This design was run with a modified .lib file in place of the original IHP SG13G2 PDK's. Gate delays, capacitances and power were changed (see the excerpt below), so these are not the results of the original IHP SG13G2. The PDK's .lef, .gds and wire RC files are unchanged.

`src/rtl/lsu_if.sv`:
```
// Data-memory bus between the load/store unit and data memory: word-aligned
// req/gnt request phase followed by an rvalid read-data phase.
interface lsu_if #(
  parameter int ADDR_W = 32
);
  logic              mem_req;
  logic              mem_we;
  logic [ADDR_W-1:0] mem_addr;
  logic [3:0]        mem_be;
  logic [31:0]       mem_wdata;
  logic              mem_gnt;
  logic              mem_rvalid;
  logic [31:0]       mem_rdata;

  modport master (
    output mem_req, mem_we, mem_addr, mem_be, mem_wdata,
    input  mem_gnt, mem_rvalid, mem_rdata
  );

  modport slave (
    input  mem_req, mem_we, mem_addr, mem_be, mem_wdata,
    output mem_gnt, mem_rvalid, mem_rdata
  );
endinterface

```
`src/rtl/lsu.sv`:
```
// Load/store unit: turns one RV32I load/store into a word-aligned bus access
// with byte enables, stalls the core until done, returns extended load data.
module lsu #(
  parameter int ADDR_W = 32
) (
  input  logic              clk,
  input  logic              rst,
  input  logic              req_load,
  input  logic              req_store,
  input  logic [2:0]        funct3,
  input  logic [ADDR_W-1:0] addr,
  input  logic [31:0]       wdata,
  output logic              stall,
  output logic [31:0]       rdata,
  output logic              rvalid,
  output logic              fault,
  lsu_if.master             bus
);

  typedef enum logic [1:0] {IDLE, REQ, WAIT, DONE} state_t;

  state_t            state_reg, state_next;
  logic              we_reg;
  logic [2:0]        funct3_reg;
  logic [ADDR_W-1:0] addr_reg;
  logic [3:0]        be_reg;
  logic [31:0]       wdata_reg;
  logic [31:0]       rdata_reg;

  logic              request, illegal, misaligned, legal;
  logic [3:0]        be_next;
  logic [31:0]       wdata_next;
  logic [31:0]       lane;
  logic [31:0]       load_ext;

  genvar gi;

  assign request = req_load | req_store;

  always_comb begin
    illegal = 1'b0;
    if (req_load && req_store)
      illegal = 1'b1;
    else if (req_load)
      illegal = !(funct3 inside {3'b000, 3'b001, 3'b010, 3'b100, 3'b101});
    else if (req_store)
      illegal = !(funct3 inside {3'b000, 3'b001, 3'b010});
  end

  assign misaligned = ((funct3[1:0] == 2'b01) && addr[0]) ||
                      ((funct3[1:0] == 2'b10) && (addr[1:0] != 2'b00));
  assign legal      = !illegal && !misaligned;

  always_comb begin
    be_next = 4'b1111;
    case (funct3[1:0])
      2'b00:   be_next = 4'b0001 << addr[1:0];
      2'b01:   be_next = addr[1] ? 4'b1100 : 4'b0011;
      default: be_next = 4'b1111;
    endcase
  end

  // Replicating the byte/half across lanes is the same as shifting it into
  // place, and keeps the unused lanes deterministic.
  generate
    for (gi = 0; gi < 4; gi++) begin : g_wlane
      assign wdata_next[8*gi +: 8] =
        (funct3[1:0] == 2'b00) ? wdata[7:0] :
        (funct3[1:0] == 2'b01) ? wdata[8*(gi%2) +: 8] :
                                 wdata[8*gi +: 8];
    end
  endgenerate

  assign lane = bus.mem_rdata >> {addr_reg[1:0], 3'b000};

  always_comb begin
    load_ext = lane;
    case (funct3_reg)
      3'b000:  load_ext = {{24{lane[7]}}, lane[7:0]};
      3'b001:  load_ext = {{16{lane[15]}}, lane[15:0]};
      3'b100:  load_ext = {24'd0, lane[7:0]};
      3'b101:  load_ext = {16'd0, lane[15:0]};
      default: load_ext = lane;
    endcase
  end

  always_ff @(posedge clk) begin
    if (rst) begin
      state_reg  <= IDLE;
      we_reg     <= 1'b0;
      funct3_reg <= 3'b000;
      addr_reg   <= '0;
      be_reg     <= 4'b0000;
      wdata_reg  <= 32'd0;
      rdata_reg  <= 32'd0;
    end else begin
      state_reg <= state_next;
      if (state_reg == IDLE && request && legal) begin
        we_reg     <= req_store;
        funct3_reg <= funct3;
        addr_reg   <= addr;
        be_reg     <= be_next;
        wdata_reg  <= wdata_next;
      end
      if (state_reg == WAIT && bus.mem_rvalid)
        rdata_reg <= load_ext;
    end
  end

  always_comb begin
    state_next = state_reg;
    stall      = 1'b0;
    fault      = 1'b0;
    case (state_reg)
      IDLE: begin
        if (request) begin
          if (legal) begin
            stall      = 1'b1;
            state_next = REQ;
          end else begin
            fault = 1'b1;
          end
        end
      end
      REQ: begin
        stall = 1'b1;
        if (bus.mem_gnt)
          state_next = we_reg ? DONE : WAIT;
      end
      WAIT: begin
        stall = 1'b1;
        if (bus.mem_rvalid)
          state_next = DONE;
      end
      // Request inputs still belong to the finishing instruction here.
      DONE: state_next = IDLE;
      default: state_next = IDLE;
    endcase
  end

  assign rvalid        = (state_reg == DONE) && !we_reg;
  assign rdata         = rdata_reg;
  assign bus.mem_req   = (state_reg == REQ);
  assign bus.mem_we    = we_reg;
  assign bus.mem_addr  = {addr_reg[ADDR_W-1:2], 2'b00};
  assign bus.mem_be    = be_reg;
  assign bus.mem_wdata = wdata_reg;

endmodule
```
`src/flat_wrapper.sv`:
```
// flat-port wrapper written by rule: the top's interface ports become plain ports
module lsu_flat 
#(
  parameter int ADDR_W = 32
)
  (clk, rst, req_load, req_store, funct3, addr, wdata, stall, rdata, rvalid, fault, bus_mem_req, bus_mem_we, bus_mem_addr, bus_mem_be, bus_mem_wdata, bus_mem_gnt, bus_mem_rvalid, bus_mem_rdata);
  lsu_if #(.ADDR_W(ADDR_W)) bus_i ();
  input  logic clk;
  input  logic rst;
  input  logic req_load;
  input  logic req_store;
  input  logic [2:0] funct3;
  input  logic [ADDR_W-1:0] addr;
  input  logic [31:0] wdata;
  output logic stall;
  output logic [31:0] rdata;
  output logic rvalid;
  output logic fault;
  output wire logic [$bits(bus_i.mem_req)-1:0] bus_mem_req;
  output wire logic [$bits(bus_i.mem_we)-1:0] bus_mem_we;
  output wire logic [$bits(bus_i.mem_addr)-1:0] bus_mem_addr;
  output wire logic [$bits(bus_i.mem_be)-1:0] bus_mem_be;
  output wire logic [$bits(bus_i.mem_wdata)-1:0] bus_mem_wdata;
  input wire logic [$bits(bus_i.mem_gnt)-1:0] bus_mem_gnt;
  input wire logic [$bits(bus_i.mem_rvalid)-1:0] bus_mem_rvalid;
  input wire logic [$bits(bus_i.mem_rdata)-1:0] bus_mem_rdata;
  assign bus_mem_req = bus_i.mem_req;
  assign bus_mem_we = bus_i.mem_we;
  assign bus_mem_addr = bus_i.mem_addr;
  assign bus_mem_be = bus_i.mem_be;
  assign bus_mem_wdata = bus_i.mem_wdata;
  assign bus_i.mem_gnt = bus_mem_gnt;
  assign bus_i.mem_rvalid = bus_mem_rvalid;
  assign bus_i.mem_rdata = bus_mem_rdata;
  lsu #(.ADDR_W(ADDR_W)) u_core (.clk(clk), .rst(rst), .req_load(req_load), .req_store(req_store), .funct3(funct3), .addr(addr), .wdata(wdata), .stall(stall), .rdata(rdata), .rvalid(rvalid), .fault(fault), .bus(bus_i));
endmodule
```
`config.mk`:
```
export PLATFORM = ihp-sg13g2
export DESIGN_NAME = lsu_flat
export DESIGN_NICKNAME = d
export VERILOG_FILES = /design/src/rtl/lsu_if.sv /design/src/rtl/lsu.sv /design/src/flat_wrapper.sv
export SDC_FILE = /design/constraint.sdc
export NUM_CORES = 1
export LEC_CHECK = 0
export ABC_AREA = 1
export BUFFER_PORTS_ARGS = -buffer_cell sg13g2_buf_2
export CORE_ASPECT_RATIO = 1.1
export CORE_MARGIN = 20
export CORE_UTILIZATION = 40
export DETAILED_ROUTE_END_ITERATION = 10
export HOLD_SLACK_MARGIN = 0.08
export LIB_FILES = /design/modified/sg13g2_stdcell_typ_1p20V_25C.lib
export PLACE_DENSITY = 0.76
export SETUP_SLACK_MARGIN = 0.5
export SLEW_MARGIN = 0
export SYNTH_ARGS = -nofsm -noshare
export SYNTH_HDL_FRONTEND = slang
export SYNTH_SLANG_ARGS = --single-unit
```
`constraint.sdc`:
```
create_clock -name clk -period 1.1 [get_ports clk]
set_input_delay 0.11 -clock clk [delete_from_list [all_inputs] [get_ports clk]]
set_output_delay 0.11 -clock clk [all_outputs]
set_load 0.005 [all_outputs]
```
`ihp-sg13g2_excerpts/config.mk`:
```
# Excerpt of ihp-sg13g2/config.mk
# The design's config.mk overrides what is set with ?=.
export DONT_USE_CELLS += \
sg13g2_lgcp_1 \
sg13g2_sighold \
sg13g2_slgcp_1 \
sg13g2_dfrbp_2
export CORE_MARGIN ?= 17.5
export PLACE_DENSITY ?= 0.65
export MIN_ROUTING_LAYER    ?= Metal2
export MAX_ROUTING_LAYER    ?= Metal5
```
`ihp-sg13g2_excerpts/tech.lef`:
```
# Excerpt of ihp-sg13g2/lef/sg13g2_tech.lef
LAYER Metal2
  TYPE ROUTING ;
  DIRECTION VERTICAL ;
  PITCH 0.48 ;
  WIDTH 0.20 ;
END Metal2
LAYER Metal3
  TYPE ROUTING ;
  DIRECTION HORIZONTAL ;
  PITCH 0.42 ;
  WIDTH 0.20 ;
END Metal3
LAYER Metal4
  TYPE ROUTING ;
  DIRECTION VERTICAL ;
  PITCH 0.48 ;
  WIDTH 0.20 ;
END Metal4
LAYER Metal5
  TYPE ROUTING ;
  DIRECTION HORIZONTAL ;
  PITCH 0.42 ;
  WIDTH 0.20 ;
END Metal5
# Excerpt of ihp-sg13g2/lef/sg13g2_stdcell.lef
SITE CoreSite
  CLASS CORE ;
  SIZE 0.48 BY 3.78 ;
END CoreSite
```
`ihp-sg13g2_excerpts/setRC.tcl`:
```
# Excerpt of ihp-sg13g2/setRC.tcl
# Resistance in kohm and capacitance in pF, per um of wire. Final timing uses extracted values instead.
set_layer_rc -layer Metal2 -resistance 2.53519E-03 -capacitance 1.69121E-04
set_layer_rc -layer Metal3 -resistance 1.54329E-03 -capacitance 1.82832E-04
set_layer_rc -layer Metal4 -resistance 6.31424E-04 -capacitance 1.66454E-04
set_layer_rc -layer Metal5 -resistance 6.84051E-04 -capacitance 8.57431E-05
set_wire_rc -signal -resistance 2.07259E-03 -capacitance 1.73072E-04
set_wire_rc -clock -resistance 2.48603E-03 -capacitance 1.44812E-04
```
`ihp-sg13g2_excerpts/modified/cells.lib`:
```
/* modified .lib (not the original values) */
/* Excerpt of the modified library that the flow read. It holds, for a selection of cell families,
   the type with the most instances after synthesis of the first run. Some cells of the worst setup
   path after layout of the first run are included. Some of that path's arcs have their delay table,
   with only the index points near the path's slews and loads. Further tables are examples, with
   their first few index points only. Everything else is left out. */
/* /design/modified/sg13g2_stdcell_typ_1p20V_25C.lib (modified) */
library (sg13g2_stdcell_typ_1p20V_25C) {
  delay_model : table_lookup;
  capacitive_load_unit (1,pf);
  leakage_power_unit : "1pW";
  time_unit : "1ns";
  voltage_unit : "1V";
  nom_voltage : 1.2;
  power_lut_template (POWER_7x7ds1) {
    variable_1 : input_transition_time;
    variable_2 : total_output_net_capacitance;
  }
  lu_table_template (TIMING_DELAY_7x7ds1) {
    variable_1 : input_net_transition;
    variable_2 : total_output_net_capacitance;
  }
  power_lut_template (passive_POWER_7x1ds1) {
    variable_1 : input_transition_time;
  }
  cell (sg13g2_a21oi_1) {
    area : 9.072;
    cell_leakage_power : 230.099;
    pin (Y) {
      direction : "output";
      function : "!((A1*A2)+B1)";
      internal_power () {
        related_pin : "B1";
        rise_power (POWER_7x7ds1) {
          index_1 ("0.0186, 0.0966");
          index_2 ("0.001, 0.0234, 0.039");
          values ( \
            "0.00222683, 0.00267113, 0.00263014", \
            "0.0021678, 0.00242401, 0.0024717" \
          );
        }
      }
    }
    pin (A1) {
      direction : "input";
      capacitance : 0.00328517;
    }
    pin (A2) {
      direction : "input";
      capacitance : 0.00332394;
    }
    pin (B1) {
      direction : "input";
      capacitance : 0.00313734;
    }
  }
  cell (sg13g2_a21oi_2) {
    area : 14.5152;
    pin (Y) {
      direction : "output";
      function : "!((A1*A2)+B1)";
      timing () {
        related_pin : "A1";
        timing_sense : negative_unate;
        timing_type : combinational;
        cell_rise (TIMING_DELAY_7x7ds1) {
          index_1 ("0.0186, 0.0966");
          index_2 ("0.001, 0.0468");
          values ( \
            "0.0508001, 0.212439", \
            "0.0800845, 0.250963" \
          );
        }
      }
    }
    pin (A1) {
      direction : "input";
      capacitance : 0.00633621;
    }
    pin (A2) {
      direction : "input";
      capacitance : 0.00662751;
    }
    pin (B1) {
      direction : "input";
      capacitance : 0.00614772;
    }
  }
  cell (sg13g2_and2_1) {
    area : 9.072;
    cell_leakage_power : 232.561;
    pin (X) {
      direction : "output";
      function : "(A*B)";
      timing () {
        related_pin : "A";
        timing_sense : positive_unate;
        timing_type : combinational;
        cell_rise (TIMING_DELAY_7x7ds1) {
          index_1 ("0.0186, 0.0966");
          index_2 ("0.001, 0.0234, 0.039");
          values ( \
            "0.0808829, 0.1648, 0.218118", \
            "0.120154, 0.205259, 0.258484" \
          );
        }
      }
    }
    pin (A) {
      direction : "input";
      capacitance : 0.00244086;
    }
    pin (B) {
      direction : "input";
      capacitance : 0.00243468;
    }
  }
  cell (sg13g2_buf_1) {
    area : 7.2576;
    cell_leakage_power : 200.777;
    pin (X) {
      direction : "output";
      function : "A";
    }
    pin (A) {
      direction : "input";
      capacitance : 0.00242183;
    }
  }
  cell (sg13g2_buf_4) {
    area : 14.5152;
    pin (X) {
      direction : "output";
      function : "A";
      timing () {
        related_pin : "A";
        timing_sense : positive_unate;
        timing_type : combinational;
        cell_fall (TIMING_DELAY_7x7ds1) {
          index_1 ("0.0186, 0.0966");
          index_2 ("0.001, 0.0936");
          values ( \
            "0.0568246, 0.115248", \
            "0.090859, 0.1502" \
          );
        }
      }
    }
    pin (A) {
      direction : "input";
      capacitance : 0.0039613;
    }
  }
  cell (sg13g2_dfrbpq_1) {
    area : 48.9888;
    cell_leakage_power : 1026.14;
    pin (Q) {
      direction : "output";
      function : "IQ";
    }
    pin (CLK) {
      direction : "input";
      capacitance : 0.00252041;
      internal_power () {
        rise_power (passive_POWER_7x1ds1) {
          index_1 ("0.0186, 0.0966");
          values ( \
            "0.00706995, 0.00682272" \
          );
        }
      }
    }
    pin (D) {
      direction : "input";
      capacitance : 0.00129185;
    }
    pin (RESET_B) {
      direction : "input";
      capacitance : 0.00462886;
    }
    ff (IQ,IQN) {
      clear : "RESET_B'";
      clocked_on : "CLK";
      next_state : "D";
    }
  }
  cell (sg13g2_dfrbpq_2) {
    area : 50.8032;
    pin (Q) {
      direction : "output";
      function : "IQ";
      timing () {
        related_pin : "CLK";
        timing_sense : non_unate;
        timing_type : rising_edge;
        cell_fall (TIMING_DELAY_7x7ds1) {
          index_1 ("0.0186, 0.0966");
          index_2 ("0.001, 0.0468");
          values ( \
            "0.175136, 0.240627", \
            "0.214592, 0.280008" \
          );
        }
      }
    }
    pin (CLK) {
      direction : "input";
      capacitance : 0.00252894;
    }
    pin (D) {
      direction : "input";
      capacitance : 0.00129518;
    }
    pin (RESET_B) {
      direction : "input";
      capacitance : 0.00466896;
    }
    ff (IQ,IQN) {
      clear : "RESET_B'";
      clocked_on : "CLK";
      next_state : "D";
    }
  }
  cell (sg13g2_inv_1) {
    area : 5.4432;
    cell_leakage_power : 144.907;
    pin (Y) {
      direction : "output";
      function : "!(A)";
      timing () {
        related_pin : "A";
        timing_sense : negative_unate;
        timing_type : combinational;
        cell_rise (TIMING_DELAY_7x7ds1) {
          index_1 ("0.0186, 0.0966");
          index_2 ("0.001, 0.0234, 0.039");
          values ( \
            "0.0183026, 0.0755582, 0.114042", \
            "0.0354517, 0.113367, 0.153384" \
          );
        }
      }
    }
    pin (A) {
      direction : "input";
      capacitance : 0.00266673;
    }
  }
  cell (sg13g2_mux2_1) {
    area : 18.144;
    cell_leakage_power : 502.532;
    pin (X) {
      direction : "output";
      function : "(!S*A0)+(S*A1)";
      timing () {
        related_pin : "A0";
        timing_sense : positive_unate;
        timing_type : combinational;
        cell_rise (TIMING_DELAY_7x7ds1) {
          index_1 ("0.0186, 0.0966, 0.174");
          index_2 ("0.001, 0.0234, 0.039");
          values ( \
            "0.074652, 0.141382, 0.183326", \
            "0.108209, 0.175254, 0.217289", \
            "0.131045, 0.198933, 0.241104" \
          );
        }
      }
    }
    pin (A0) {
      direction : "input";
      capacitance : 0.00291958;
    }
    pin (A1) {
      direction : "input";
      capacitance : 0.00302884;
    }
    pin (S) {
      direction : "input";
      capacitance : 0.00530283;
    }
  }
  cell (sg13g2_nand2_1) {
    area : 7.2576;
    cell_leakage_power : 104.807;
    pin (Y) {
      direction : "output";
      function : "!(A*B)";
      internal_power () {
        related_pin : "B";
        rise_power (POWER_7x7ds1) {
          index_1 ("0.0186, 0.0966");
          index_2 ("0.001, 0.0234");
          values ( \
            "0.00130434, 0.001403", \
            "0.00120234, 0.00131197" \
          );
        }
      }
    }
    pin (A) {
      direction : "input";
      capacitance : 0.00300137;
    }
    pin (B) {
      direction : "input";
      capacitance : 0.00309724;
    }
  }
  cell (sg13g2_nand2b_1) {
    area : 9.072;
    pin (Y) {
      direction : "output";
      function : "!(!A_N*B)";
      timing () {
        related_pin : "A_N";
        timing_sense : positive_unate;
        timing_type : combinational;
        cell_fall (TIMING_DELAY_7x7ds1) {
          index_1 ("0.0186, 0.0966");
          index_2 ("0.001, 0.0234");
          values ( \
            "0.0657828, 0.16662", \
            "0.099601, 0.201061" \
          );
        }
      }
    }
    pin (A_N) {
      direction : "input";
      capacitance : 0.00233187;
    }
    pin (B) {
      direction : "input";
      capacitance : 0.00314638;
    }
  }
  cell (sg13g2_nor2b_1) {
    area : 9.072;
    cell_leakage_power : 247.49;
    pin (Y) {
      direction : "output";
      function : "!(A+!B_N)";
    }
    pin (A) {
      direction : "input";
      capacitance : 0.00321583;
    }
    pin (B_N) {
      direction : "input";
      capacitance : 0.00249252;
    }
  }
  cell (sg13g2_nor3_2) {
    area : 16.3296;
    pin (Y) {
      direction : "output";
      function : "!(A+B+C)";
      timing () {
        related_pin : "A";
        timing_sense : negative_unate;
        timing_type : combinational;
        cell_rise (TIMING_DELAY_7x7ds1) {
          index_1 ("0.0186, 0.0966");
          index_2 ("0.001, 0.0468");
          values ( \
            "0.0795953, 0.312945", \
            "0.108175, 0.344133" \
          );
        }
      }
    }
    pin (A) {
      direction : "input";
      capacitance : 0.00633566;
    }
    pin (B) {
      direction : "input";
      capacitance : 0.00632698;
    }
    pin (C) {
      direction : "input";
      capacitance : 0.00612904;
    }
  }
  cell (sg13g2_o21ai_1) {
    area : 9.072;
    cell_leakage_power : 176.03;
    pin (Y) {
      direction : "output";
      function : "!((A1+A2)*B1)";
      timing () {
        related_pin : "A1";
        timing_sense : negative_unate;
        timing_type : combinational;
        cell_rise (TIMING_DELAY_7x7ds1) {
          index_1 ("0.0186, 0.0966");
          index_2 ("0.001, 0.0234, 0.039");
          values ( \
            "0.0761993, 0.254935, 0.377322", \
            "0.108697, 0.291876, 0.414586" \
          );
        }
      }
    }
    pin (A1) {
      direction : "input";
      capacitance : 0.00448416;
    }
    pin (A2) {
      direction : "input";
      capacitance : 0.004443;
    }
    pin (B1) {
      direction : "input";
      capacitance : 0.00426881;
    }
  }
  cell (sg13g2_tiehi) {
    area : 7.2576;
    cell_leakage_power : 68.518;
    pin (L_HI) {
      direction : "output";
      function : "1";
    }
  }
}
```
(results with the modified .lib)
Word-level counts from Yosys, hierarchy flattened
Cells that the tools add are included.
{ "word_totals": {"inputBits": 105, "ff_bits": 106, "word_cells": 72} }
{ "classes": {"reduce_logical": 23, "n_eq_ne": 16, "muxes": 23, "shift": 2, "bitwise": 1} }
{ "op_table": {"columns": ["operator", "count"], "rows": [
  ["32-bit one-hot mux with 4 select lines", 1],
  ["8-bit 2-to-1 mux", 5],
  ["32-bit by 5-bit right shift with 32-bit output", 1],
  ["3-bit equality test, second input constant", 4],
  ["1-bit 2-to-1 mux", 9],
  ["1-bit logical AND", 8],
  ["2-bit 2-to-1 mux", 4],
  ["2-bit one-hot mux with 4 select lines", 1],
  ["4-bit one-hot mux with 2 select lines", 1],
  ["2-bit equality test, second input constant", 3],
  ["3-bit by 1-bit equality test with 1-bit output, second input constant", 2],
  ["3-bit logical NOT", 2],
  ["2-bit by 1-bit != test with 1-bit output, second input constant", 3],
  ["1-bit logical NOT", 5],
  ["5-bit nonzero test", 1],
  ["2-bit by 1-bit equality test with 1-bit output, second input constant", 2],
  ["2-bit logical NOT", 2],
  ["4-bit 2-to-1 mux", 1],
  ["4-bit AND reduction", 1],
  ["1-bit by 2-bit left shift with 4-bit output, first input constant", 1],
  ["3-bit by 2-bit equality test with 1-bit output, second input constant", 1],
  ["3-bit nonzero test", 1],
  ["2-bit != test, second input constant", 1],
  ["1-bit one-hot mux with 2 select lines", 1],
  ["other kinds (4)", 4]
]} }

Depth between registers and ports, before layout
Gate-level depths: netlist of the first run.
{ "depth": {"word_depth": 11, "ltp_mapped": 12} }

Worst setup path after synthesis of the first run
No wires, ideal clock.
{ "synth_timing": {"path_kind": "flip-flop to flip-flop", "startpoint": "register u_core.state_reg[1]", "endpoint": "register u_core.rdata_reg[22] (netlist: u_core.rdata[22])", "period_less_slack_ns": 1.077, "arrival_time_ns": 0.956, "t_required_ns": 0.980, "setup_slack_ns": 0.023, "stages_incl_launch_ff": 12, "n_path_buf": 2, "cell_sequence": "dfrbpq_1 > inv_4 > nor2_2 > nand2_2 > buf_4 > inv_8 > nand2_2 > a21oi_2 > buf_8 > nand2_2 > nand2b_2 > inv_1"} }
{ "synth_via": {"elab_chain_cells": 2} }
{ "synth_lines": {"columns": ["item", "line_no", "source"], "rows": [
  ["start: declaration", "lsu.sv:22", "state_t state_reg, state_next;"],
  ["start signal: assignment", "lsu.sv:97", "state_reg <= state_next;"],
  ["2-bit equality test", "lsu.sv:105", "if (state_reg == WAIT && bus.mem_rvalid)"],
  ["1-bit logical AND", "lsu.sv:105", null],
  ["end signal: assignment", "lsu.sv:106", "rdata_reg <= load_ext;"],
  ["end: declaration", "lsu.sv:28", "logic [31:0] rdata_reg;"]
]} }
No other way between the ends.
A chain may end at the register's enable or synchronous reset.

Final worst setup path of the first run
{ "layout_timing": {"startpoint": "register u_core.state_reg[1]", "endpoint": "register u_core.wdata_reg[11] (netlist: u_core.bus.mem_wdata[11])"} }
{ "layout_via": {"elab_chain_cells": 3} }
{ "layout_lines": {"columns": ["item", "line_no", "source"], "rows": [
  ["2-bit logical NOT", "lsu.sv:98", "if (state_reg == IDLE && request && legal) begin"],
  ["1-bit logical AND (2 in series)", "lsu.sv:98", null],
  ["end signal: assignment", "lsu.sv:103", "wdata_reg <= wdata_next;"],
  ["end: declaration", "lsu.sv:27", "logic [31:0] wdata_reg;"]
]} }
No other way between the ends.

Use of the excerpt's cells after synthesis of the first run
{ "synth_cell_usage": {"columns": ["cell", "count", "total_area_um2"], "rows": [
  ["nand2_1", 150, 1088.6],
  ["dfrbpq_1", 106, 5192.8],
  ["nand2b_1", 105, 952.6],
  ["a21oi_1", 76, 689.5],
  ["o21ai_1", 57, 517.1],
  ["buf_1", 55, 399.2],
  ["inv_1", 54, 293.9],
  ["mux2_1", 15, 272.2],
  ["buf_4", 10, 145.2],
  ["nor2b_1", 10, 90.7],
  ["a21oi_2", 1, 14.5],
  ["and2_1", 1, 9.1],
  ["tiehi", 1, 7.3],
  ["types not in the excerpt (14)", 100, 1061.4],
  ["all cells", 741, 10734.0]
]} }

Worst setup path after layout of the first run, arc by arc
Loads are pin plus wire capacitance. Wire resistance can move a delay away from a plain table lookup.
{ "layout_launch": {"path_kind": "flip-flop to flip-flop", "launch_clk_at_ns": 0.2745} }
{ "layout_arcs": {"columns": ["cell", "pins", "edges", "wire_delay_in_ns", "in_slew_ns", "fanout", "load_pF", "arc_delay_ns", "out_arrival_ns"], "rows": [
  ["dfrbpq_2", "CLK->Q", "rise->fall", 0.0000, 0.0257, 2, 0.0124, 0.1949, 0.4695],
  ["nor3_2", "A->Y", "fall->rise", 0.0001, 0.0338, 2, 0.0086, 0.1238, 0.5934],
  ["nand3_1", "B->Y", "rise->fall", 0.0001, 0.1039, 1, 0.0047, 0.1103, 0.7037],
  ["buf_4", "A->X", "fall->fall", 0.0000, 0.0736, 2, 0.0309, 0.0998, 0.8035],
  ["buf_8", "A->X", "fall->fall", 0.0001, 0.0349, 1, 0.0213, 0.0709, 0.8745],
  ["buf_16", "A->X", "fall->fall", 0.0005, 0.0216, 6, 0.0585, 0.0676, 0.9426],
  ["buf_4", "A->X", "fall->fall", 0.0013, 0.0240, 6, 0.0378, 0.0820, 1.0260],
  ["buf_2", "A->X", "fall->fall", 0.0008, 0.0385, 4, 0.0169, 0.0835, 1.1102],
  ["nand2b_1", "A_N->Y", "fall->fall", 0.0001, 0.0347, 1, 0.0083, 0.1058, 1.2161],
  ["a21oi_2", "A1->Y", "fall->rise", 0.0001, 0.0765, 1, 0.0040, 0.0835, 1.2997]
]} }
{ "layout_capture": {"arrival_time_ns": 1.2998, "t_required_ns": 1.2400, "setup_slack_ns": -0.0598} }

(results with the modified .lib)
==> results_dict.tcl, run 1 <==
set metrics [dict create \
    rr_worst_depth 9 \
    syn_inst 741 \
    rows 44 \
    hold_end "u_core.funct3_reg[2]" \
    multi_input_area_sq_um 4768 \
    relSlewSlack_pct 91.35 \
    dr.pass1.iters 4 \
    swShare_pct 27.24 \
    io_pins 210 \
    hold_path_class "input port to register" \
    cp_slowest_cell "dfrbpq_2" \
    seq_area_frac_synth_pct 48.38 \
    wl_per_cell_microns 23.28 \
    p_switching_mw 2.471 \
    grt_max_degree 17 \
    root_buffer "buf_8" \
    fin_hold_ws_ns 0.1120 \
    p_seq_share_pct 42.0 \
    routed_wl_microns 29420 \
    die_h_microns 211.8 \
    portBuffers 207 \
    synth.ff_latch_count 106 \
    ff_latch_area_sq_um 5291 \
    place_area_sq_um 13650 \
    maxCapViolations 0 \
    grt_pass1_wl_microns 42960 \
    worstPathRequired_ns 1.24 \
    ant_nets 0 \
    dieArea_sq_um 41560 \
    fmax_ghz 0.8622 \
    worstPathArrival_ns 1.30 \
    gp_congestion 0.5959 \
    violations "fanout limit, setup timing" \
    ctsLongestPathBuffers 2 \
    taps 0 \
    insertion_delay_ns 0.28 \
    p_comb_share_pct 26.3 \
    grt_overflow 0 \
    htreeDepth 4 \
    hold_depth 4 \
    path_delay_family "buffers and inverters" \
    fin_area_sq_um 17190 \
    drv_fanout 1 \
    avgSynthCellArea_sq_um 14.49 \
    hold_viol 0 \
    status "finished, violations left" \
    endpoint_kind "register" \
    synth_warnings 1 \
    cts_tree "done" \
    drc 0 \
    r2r_end "u_core.bus.mem_wdata[11]" \
    synth_top_area_cell "dfrbpq_1" \
    power.internal_mw 6.598 \
    finalClockSkew_ns 0.003737 \
    maxSlewViolCount 0 \
    drive_gt1_share_pct 34.65 \
    p_leak_nw 985.4 \
    antenna_found_initial 0 \
    hp-start "funct3[2]" \
    path_cells "nor3_2 -> nand3_1 -> buf_4 -> buf_8 -> buf_16 -> buf_4 -> buf_2 -> nand2b_1 -> a21oi_2" \
    place_ws_ns -0.08092 \
    vias_per_cell 4.934 \
    yosysUniqueCellTypes 27 \
    synthTopCellsByArea "dfrbpq_1 48%, nand2_1 10%, nand2b_1 8.9%, a21oi_1 6.4%, o21ai_1 4.8%" \
    drtIter0Drc 347 \
    r2r_start "u_core.state_reg[1]" \
    setup_viol 78 \
    critPathKind "register to register" \
    fillers 1278 \
    synth_flop_cell "dfrbpq_1" \
    grt_pass1_vias 6240 \
    diodes 0 \
    grt_usage_pct 9.116 \
    path_max_fanout 6 \
    ir_drop_mv 9.203 \
    clk_pin_slew_ns 0.03 \
    yosysTopAreaCellShare_pct 48.38 \
    worst_pin_slew_ns 0.2169 \
    core_area_sq_um 25950 \
    rsz0062_at_grt "true" \
    fin_crit_sh_pct 105.4 \
    cp_num_buf_inv 5 \
    yosysMostFrequentCell "nand2_1" \
    p_per_area_nw_per_um2 527.5 \
    cts_buffers 17 \
    fin_nets 1356 \
    netlist_top_cells_count "150 x nand2_1, 106 x dfrbpq_1, 105 x nand2b_1, 76 x a21oi_1, 57 x o21ai_1" \
    startpoint_type "register" \
    die_w_microns 196.2 \
    area.growth.synth_to_final_pct 60.18 \
    slowest_delay_ns 0.19 \
    start_util_pct 41.37 \
    fin_ws_ns -0.05976 \
    cts.sinks 106 \
    reg2reg_slack_ns -0.06 \
    pwr-share-clk_pct 31.7 \
    syn_area_sq_um 10730 \
    place_hpwl_microns 21640 \
    crit_top_cell "buf_4" \
    vias 6236 \
    finalCriticalPeriod_ns 1.160 \
]
-- power by group through the flow --
stage | logic [mW] | registers, mW | clock network (mW)
6_report | 2.38 | 3.81 | 2.88
3_3_place_gp | 1.62 | 3.81 | 0
4_1_cts | 2.13 | 3.79 | 2.95
3_5_place_dp | 1.65 | 3.82 | 0
2_1_floorplan | 1.03 | 3.77 | 0
5_1_grt | 2.60 | 3.83 | 3.09
-- worst max-delay path by stage --
| stage | from | end | slack (ns) | cells past startpoint |
|---|---|---|---|---|
| 3_3_place_gp | addr[0] | u_core.addr_reg[9] | -0.02 | 11 |
| 6_report | u_core.state_reg[1] | u_core.bus.mem_wdata[11] | -0.06 | 9 |
| 3_5_place_dp | addr[0] | u_core.addr_reg[21] | -0.08 | 11 |
| 4_1_cts | u_core.state_reg[0] | stall | -0.05 | 7 |
| 2_1_floorplan | u_core.state_reg[1] | u_core.rdata[22] | 0.03 | 11 |
| 5_1_grt | u_core.state_reg[1] | u_core.addr_reg[11] | -0.14 | 9 |
-- placed cells by master, fill, tap and decap left out, drive strengths merged --
cell / n
nor2: 11
a21o: 8
tielo: 2
nand3b: 1
dlygate4sd3: 40
nand3: 38
a21oi: 77
inv: 64
dfrbpq: 106
buf: 449
nor3: 3
and2: 1
tiehi: 106
nor2b: 10
mux2: 15
nand2b: 114
o21ai: 57
nand2: 162
-- routing by layer --
layer   wire length, microns  track usage, %  part of all wire (%)  vias to the layer above
Metal1                     -               -                     -                     3341
Metal2                 16440           23.88                    56                     2714
Metal3                 11950           13.74                    41                      181
Metal4                  1040         0.03204                   3.5                        0
Metal5                     0               0                     0                        -
-- area by class of cell --
class                   instances  share of cell area, %
inverters                      58                  2.058
clock buffers                  26                  4.738
multi-input cells             497                  27.73
flip-flops and latches        106                  30.77
repair buffers                463                  29.95
tie cells                     108                  4.559
clock inverters                 6                 0.1900
-- logic make-up after synthesis --
group / count (synthesis) / share of synthesized area [%]
multiplexers: 15 / 2.535
other: 2 / 0.1352
buffers and inverters: 136 / 9.821
AND/OR/NAND/NOR: 340 / 26.81
AO/OA/AOI/OAI: 142 / 12.32
flip-flops: 106 / 48.38
-- worst register-to-register path, stage by stage (launching register included) --
cell      delay [ns]
dfrbpq_2        0.19
nor3_2          0.12
nand3_1         0.11
buf_4           0.10
buf_8           0.07
buf_16          0.07
buf_4           0.08
buf_2           0.08
nand2b_1        0.11
a21oi_2         0.08
-- stage by stage --
step                      instances  util (%)  setup TNS, ns  power (mW)
after floorplan                 847         -              0       4.808
after global placement         1080     52.62        -0.2142       5.426
after detailed placement       1080     52.62         -2.106       5.463
after CTS                      1234     63.57         -1.453       8.868
after global routing           1264     66.27         -8.671       9.526
final                          1264     66.27         -1.865       9.070
-- repair_timing --
item | in CTS | in global routing
endpoints found under the hold margin | 41 | 0
pin swaps | 17 | 21
resized for setup | 134 | 70
hold buffers | 40 | 0
setup buffers | 82 | 30
setup endpoints to repair | 209 | 209
No activity file was read; power rests on OpenSTA's default activity.
==> inputs of run 2 (changes only) <==
- ABC_CLOCK_PERIOD_IN_PS: unset -> 1100
- MAX_ROUTING_LAYER: unset -> Metal4
(results with the modified .lib)
==> results_dict.tcl, run 2 (same netlist as run 1, synthesis figures left out) <==
set metrics [dict create \
    status "finished, violations left" \
    violations "fanout limit, setup timing" \
    startpoint_type "register" \
    diodes 0 \
    die_h_microns 211.8 \
    routed_wl_microns 30500 \
    grt_pass1_wl_microns 43080 \
    place_hpwl_microns 21640 \
    area.growth.synth_to_final_pct 64.59 \
    clk_pin_slew_ns 0.03 \
    wl_per_cell_microns 23.76 \
    ir_drop_mv 9.027 \
    portBuffers 207 \
    rr_worst_depth 9 \
    hold_path_class "input port to register" \
    fin_nets 1376 \
    maxSlewViolCount 0 \
    ant_nets 0 \
    cts_buffers 17 \
    maxCapViolations 0 \
    grt_pass1_vias 6281 \
    root_buffer "buf_8" \
    finalSetupTns_ns -4.166 \
    io_pins 210 \
    final_cells 1284 \
    relSlewSlack_pct 91.65 \
    worstPathArrival_ns 1.36 \
    path_max_fanout 8 \
    worstPathRequired_ns 1.25 \
    fin_crit_sh_pct 109.7 \
    die_w_microns 196.2 \
    start_util_pct 41.37 \
    p_leak_nw 977.1 \
    grt_max_degree 17 \
    htreeDepth 4 \
    cts.sinks 106 \
    gp_congestion 0.7474 \
    vias 6449 \
    drive_gt1_share_pct 35.05 \
    grt_overflow 0 \
    rsz0062_at_grt "true" \
    worst_pin_slew_ns 0.2094 \
    final_common_cell "buf_2" \
    dp_cells 1080 \
    r2r_end "u_core.addr_reg[11]" \
    place_area_sq_um 13650 \
    core_area_sq_um 25950 \
    taps 0 \
    r2r_start "u_core.state_reg[1]" \
    p_per_area_nw_per_um2 522.0 \
    final_cell_mix "224 x buf_2, 167 x buf_1, 135 x nand2_1" \
    antenna_found_initial 0 \
    rows 44 \
    drc 0 \
    fin_ws_ns -0.1062 \
    reg2reg_slack_ns -0.11 \
    fmax_ghz 0.8290 \
    fin_area_sq_um 17670 \
    cts_tree "done" \
    grt_usage_pct 12.66 \
    crit_end "u_core.addr_reg[11]" \
    dieArea_sq_um 41560 \
    crit_path_start "u_core.state_reg[1]" \
    drtIter0Drc 346 \
    endpoint_kind "register" \
    finalCriticalPeriod_ns 1.206 \
    critPathKind "register to register" \
    setup_viol 78 \
    ctsLongestPathBuffers 2 \
    dr.pass1.iters 4 \
    finalPower_mw 9.222 \
    hold_viol 0 \
    insertion_delay_ns 0.29 \
    vias_per_cell 5.023 \
    drv_fanout 1 \
    finalClockSkew_ns 0.01693 \
]
[run 2: metal layers]
| layer | wire [microns] | global-route usage, % |
|---|---|---|
| Metal4 | 1498 | 0.03204 |
| Metal3 | 12280 | 13.60 |
| Metal2 | 16730 | 24.07 |
| Metal5 | 0 | - |
[run 2: power breakdown]
part | total (mW) | internal (mW) | switching (mW)
Clock | 2.89 | 1.74 | 1.15
Sequential | 3.81 | 3.67 | 0.140
Combinational | 2.51 | 1.27 | 1.24
[run 2: repair_timing]
action                                  CTS  global route
hold buffers                             40             5
resized for setup                       134            93
setup buffers                            82            45
endpoints found under the setup margin  209           209
pin swaps                                17            20
endpoints found under the hold margin    41             6
[run 2: cell type report]
cell class	instances	area, sq um
fill	1239	8279
clock inverter	6	32.66
multi-input combinational	497	4783
inverter	58	366.5
sequential	106	5293
clock buffer	26	814.7
tie	108	783.8
timing repair buffer	483	5594
[run 2: per-stage QoR]
stage	setup slack, ns	utilization [%]	hold slack [ns]
2_1_floorplan	0.03377	-	0.2342
3_3_place_gp	-0.01903	52.62	0.2945
3_5_place_dp	-0.08092	52.62	0.2978
4_1_cts	-0.05488	63.57	0.08296
5_1_grt	-0.2151	68.09	0.1079
6_report	-0.1062	68.09	0.1164
[run 2: worst min path at each step]
stage / cells after the start / startpoint / slack (ns) / endpoint
4_1_cts: 4 / funct3[2] / 0.08 / u_core.funct3_reg[2]
6_report: 4 / funct3[2] / 0.12 / u_core.funct3_reg[2]
5_1_grt: 5 / wdata[12] / 0.11 / u_core.bus.mem_wdata[12]
3_5_place_dp: 3 / addr[22] / 0.30 / u_core.addr_reg[22]
3_3_place_gp: 3 / addr[23] / 0.29 / u_core.addr_reg[23]
2_1_floorplan: 2 / addr[10] / 0.23 / u_core.addr_reg[10]
[run 2: critical path: stages (launching register included)]
cell and delay (ns):
dfrbpq_2 0.21, nor3_2 0.13, nand3_1 0.11, buf_4 0.10, buf_2 0.08, buf_16 0.08
buf_16 0.07, buf_8 0.07, nand2b_1 0.12, a21oi_2 0.11
==> inputs of run 3 (changes only) <==
==> constraint.sdc (replaced) <==
create_clock -name clk -period 1.1 [get_ports clk]
set_input_delay 0.055 -clock clk [delete_from_list [all_inputs] [get_ports clk]]
set_output_delay 0.055 -clock clk [all_outputs]
set_load 0.005 [all_outputs]
(results with the modified .lib)
==> results_dict.tcl, run 3 (same netlist as run 1, synthesis figures left out) <==
set metrics [dict create \
    wl_metal3_microns 12200 \
    die_h_microns 211.8 \
    p_leak_nw 992.2 \
    htreeDepth 4 \
    fin_ws_ns -0.05359 \
    ctsLongestPathBuffers 2 \
    grt_pass1_wl_microns 43690 \
    area.growth.synth_to_final_pct 60.06 \
    rsz0062_at_grt "true" \
    fin_crit_sh_pct 104.9 \
    startpoint_type "register" \
    grt_overflow 0 \
    relSlewSlack_pct 89.16 \
    gp_congestion 0.7469 \
    cts.sinks 106 \
    ir_drop_mv 14.61 \
    cts_buffers 17 \
    fin_hold_ws_ns 0.09788 \
    setup_viol 39 \
    dr.pass1.iters 5 \
    hold_viol 0 \
    endpoint_kind "register" \
    critPathKind "register to register" \
    io_pins 210 \
    ant_nets 0 \
    grt_usage_pct 12.76 \
    grt_max_degree 17 \
    drt-metal2-wl_microns 17130 \
    taps 0 \
    path_max_fanout 7 \
    reg2reg_slack_ns -0.05 \
    dieArea_sq_um 41560 \
    maxCapViolations 0 \
    worstPathArrival_ns 1.29 \
    diodes 0 \
    p_per_area_nw_per_um2 526.9 \
    root_buffer "buf_8" \
    wl_per_cell_microns 24.62 \
    place_ws_ns -0.08945 \
    worstPathRequired_ns 1.23 \
    start_util_pct 41.37 \
    drtIter0Drc 393 \
    fmax_ghz 0.8669 \
    core_area_sq_um 25950 \
    clk_pin_slew_ns 0.03 \
    antenna_found_initial 0 \
    drv_fanout 1 \
    place_area_sq_um 13590 \
    maxSlewViolCount 0 \
    finalClockSkew_ns 0.009633 \
    insertion_delay_ns 0.28 \
    top_layer "Metal4" \
    dp_cells 1072 \
    final_common_cell "buf_2" \
    fillers 1239 \
    wl_metal4_microns 1740 \
    fin_area_sq_um 17180 \
    portBuffers 207 \
    status "finished, violations left" \
    violations "fanout limit, setup timing" \
    drive_gt1_share_pct 33.76 \
    worst_pin_slew_ns 0.2717 \
    rows 44 \
    die_w_microns 196.2 \
    place_hpwl_microns 21780 \
    drc 0 \
    cts_tree "done" \
    fin_nets 1354 \
    routed_wl_microns 31070 \
    finalCriticalPeriod_ns 1.154 \
    final_cell_mix "219 x buf_2, 143 x buf_1, 138 x nand2_1" \
    final_cells 1262 \
    vias_per_cell 5.074 \
    grt_pass1_vias 6307 \
    vias 6403 \
    hold_path_class "input port to register" \
]
## run 3: repair_timing
| action | 4_1_cts | 5_1_grt |
|---|---|---|
| setup buffers | 78 | 25 |
| pin swaps | 14 | 20 |
| setup endpoints to repair | 209 | 209 |
| hold endpoints to repair | 58 | 0 |
| gates resized for setup | 95 | 94 |
| hold buffers | 55 | 0 |
## run 3: report_power, final
part,internal [mW],switching [mW],total [mW]
sequential,3.67,0.139,3.81
clock,1.74,1.14,2.88
combinational,1.15,1.21,2.36
## run 3: per-stage QoR
step	TNS, ns	power [mW]	utilization (%)
after floorplan	0	4.752	-
after global placement	-0.1053	5.415	52.38
after detailed placement	-2.045	5.450	52.38
after CTS	-0.02137	8.780	63.27
after global routing	-3.748	9.470	66.22
final	-0.9651	9.052	66.22
## run 3: final timing paths
check / cells past startpoint / startpoint / end
setup / recovery: 8 / u_core.state_reg[1] / u_core.bus.mem_wdata[24]
hold / removal: 4 / wdata[18] / u_core.bus.mem_wdata[18]
setup reg to reg: 8 / u_core.state_reg[1] / u_core.bus.mem_wdata[24]
hold reg to reg: 2 / u_core.bus.mem_wdata[13] / u_core.bus.mem_wdata[13]
## run 3: worst max-delay path: stages (launching register included)
cell and delay (ns):
dfrbpq_2 0.20, nor3_2 0.14, nand3_1 0.14, buf_4 0.13
buf_8 0.08, buf_16 0.06, buf_2 0.07, nand2b_1 0.10
a21oi_1 0.09
## run 3: per-layer routing
metal   vias to the layer above  global-route usage (%)
Metal2                     2808                   23.86
Metal3                      256                   13.48
Metal5                        -                       -
Metal1                     3339                       -
Metal4                        0                  0.7263
## run 3: cell type report
class                           instances  area [sq um]  share of cell area, %
Multi-Input combinational cell        497          4694                  27.32
Clock buffer                           26         814.7                  4.742
Clock inverter                          6         32.66                 0.1901
Timing Repair Buffer                  461          5204                  30.29
Sequential cell                       106          5300                  30.85
Tie cell                              108         783.8                  4.562
Inverter                               58         352.0                  2.049
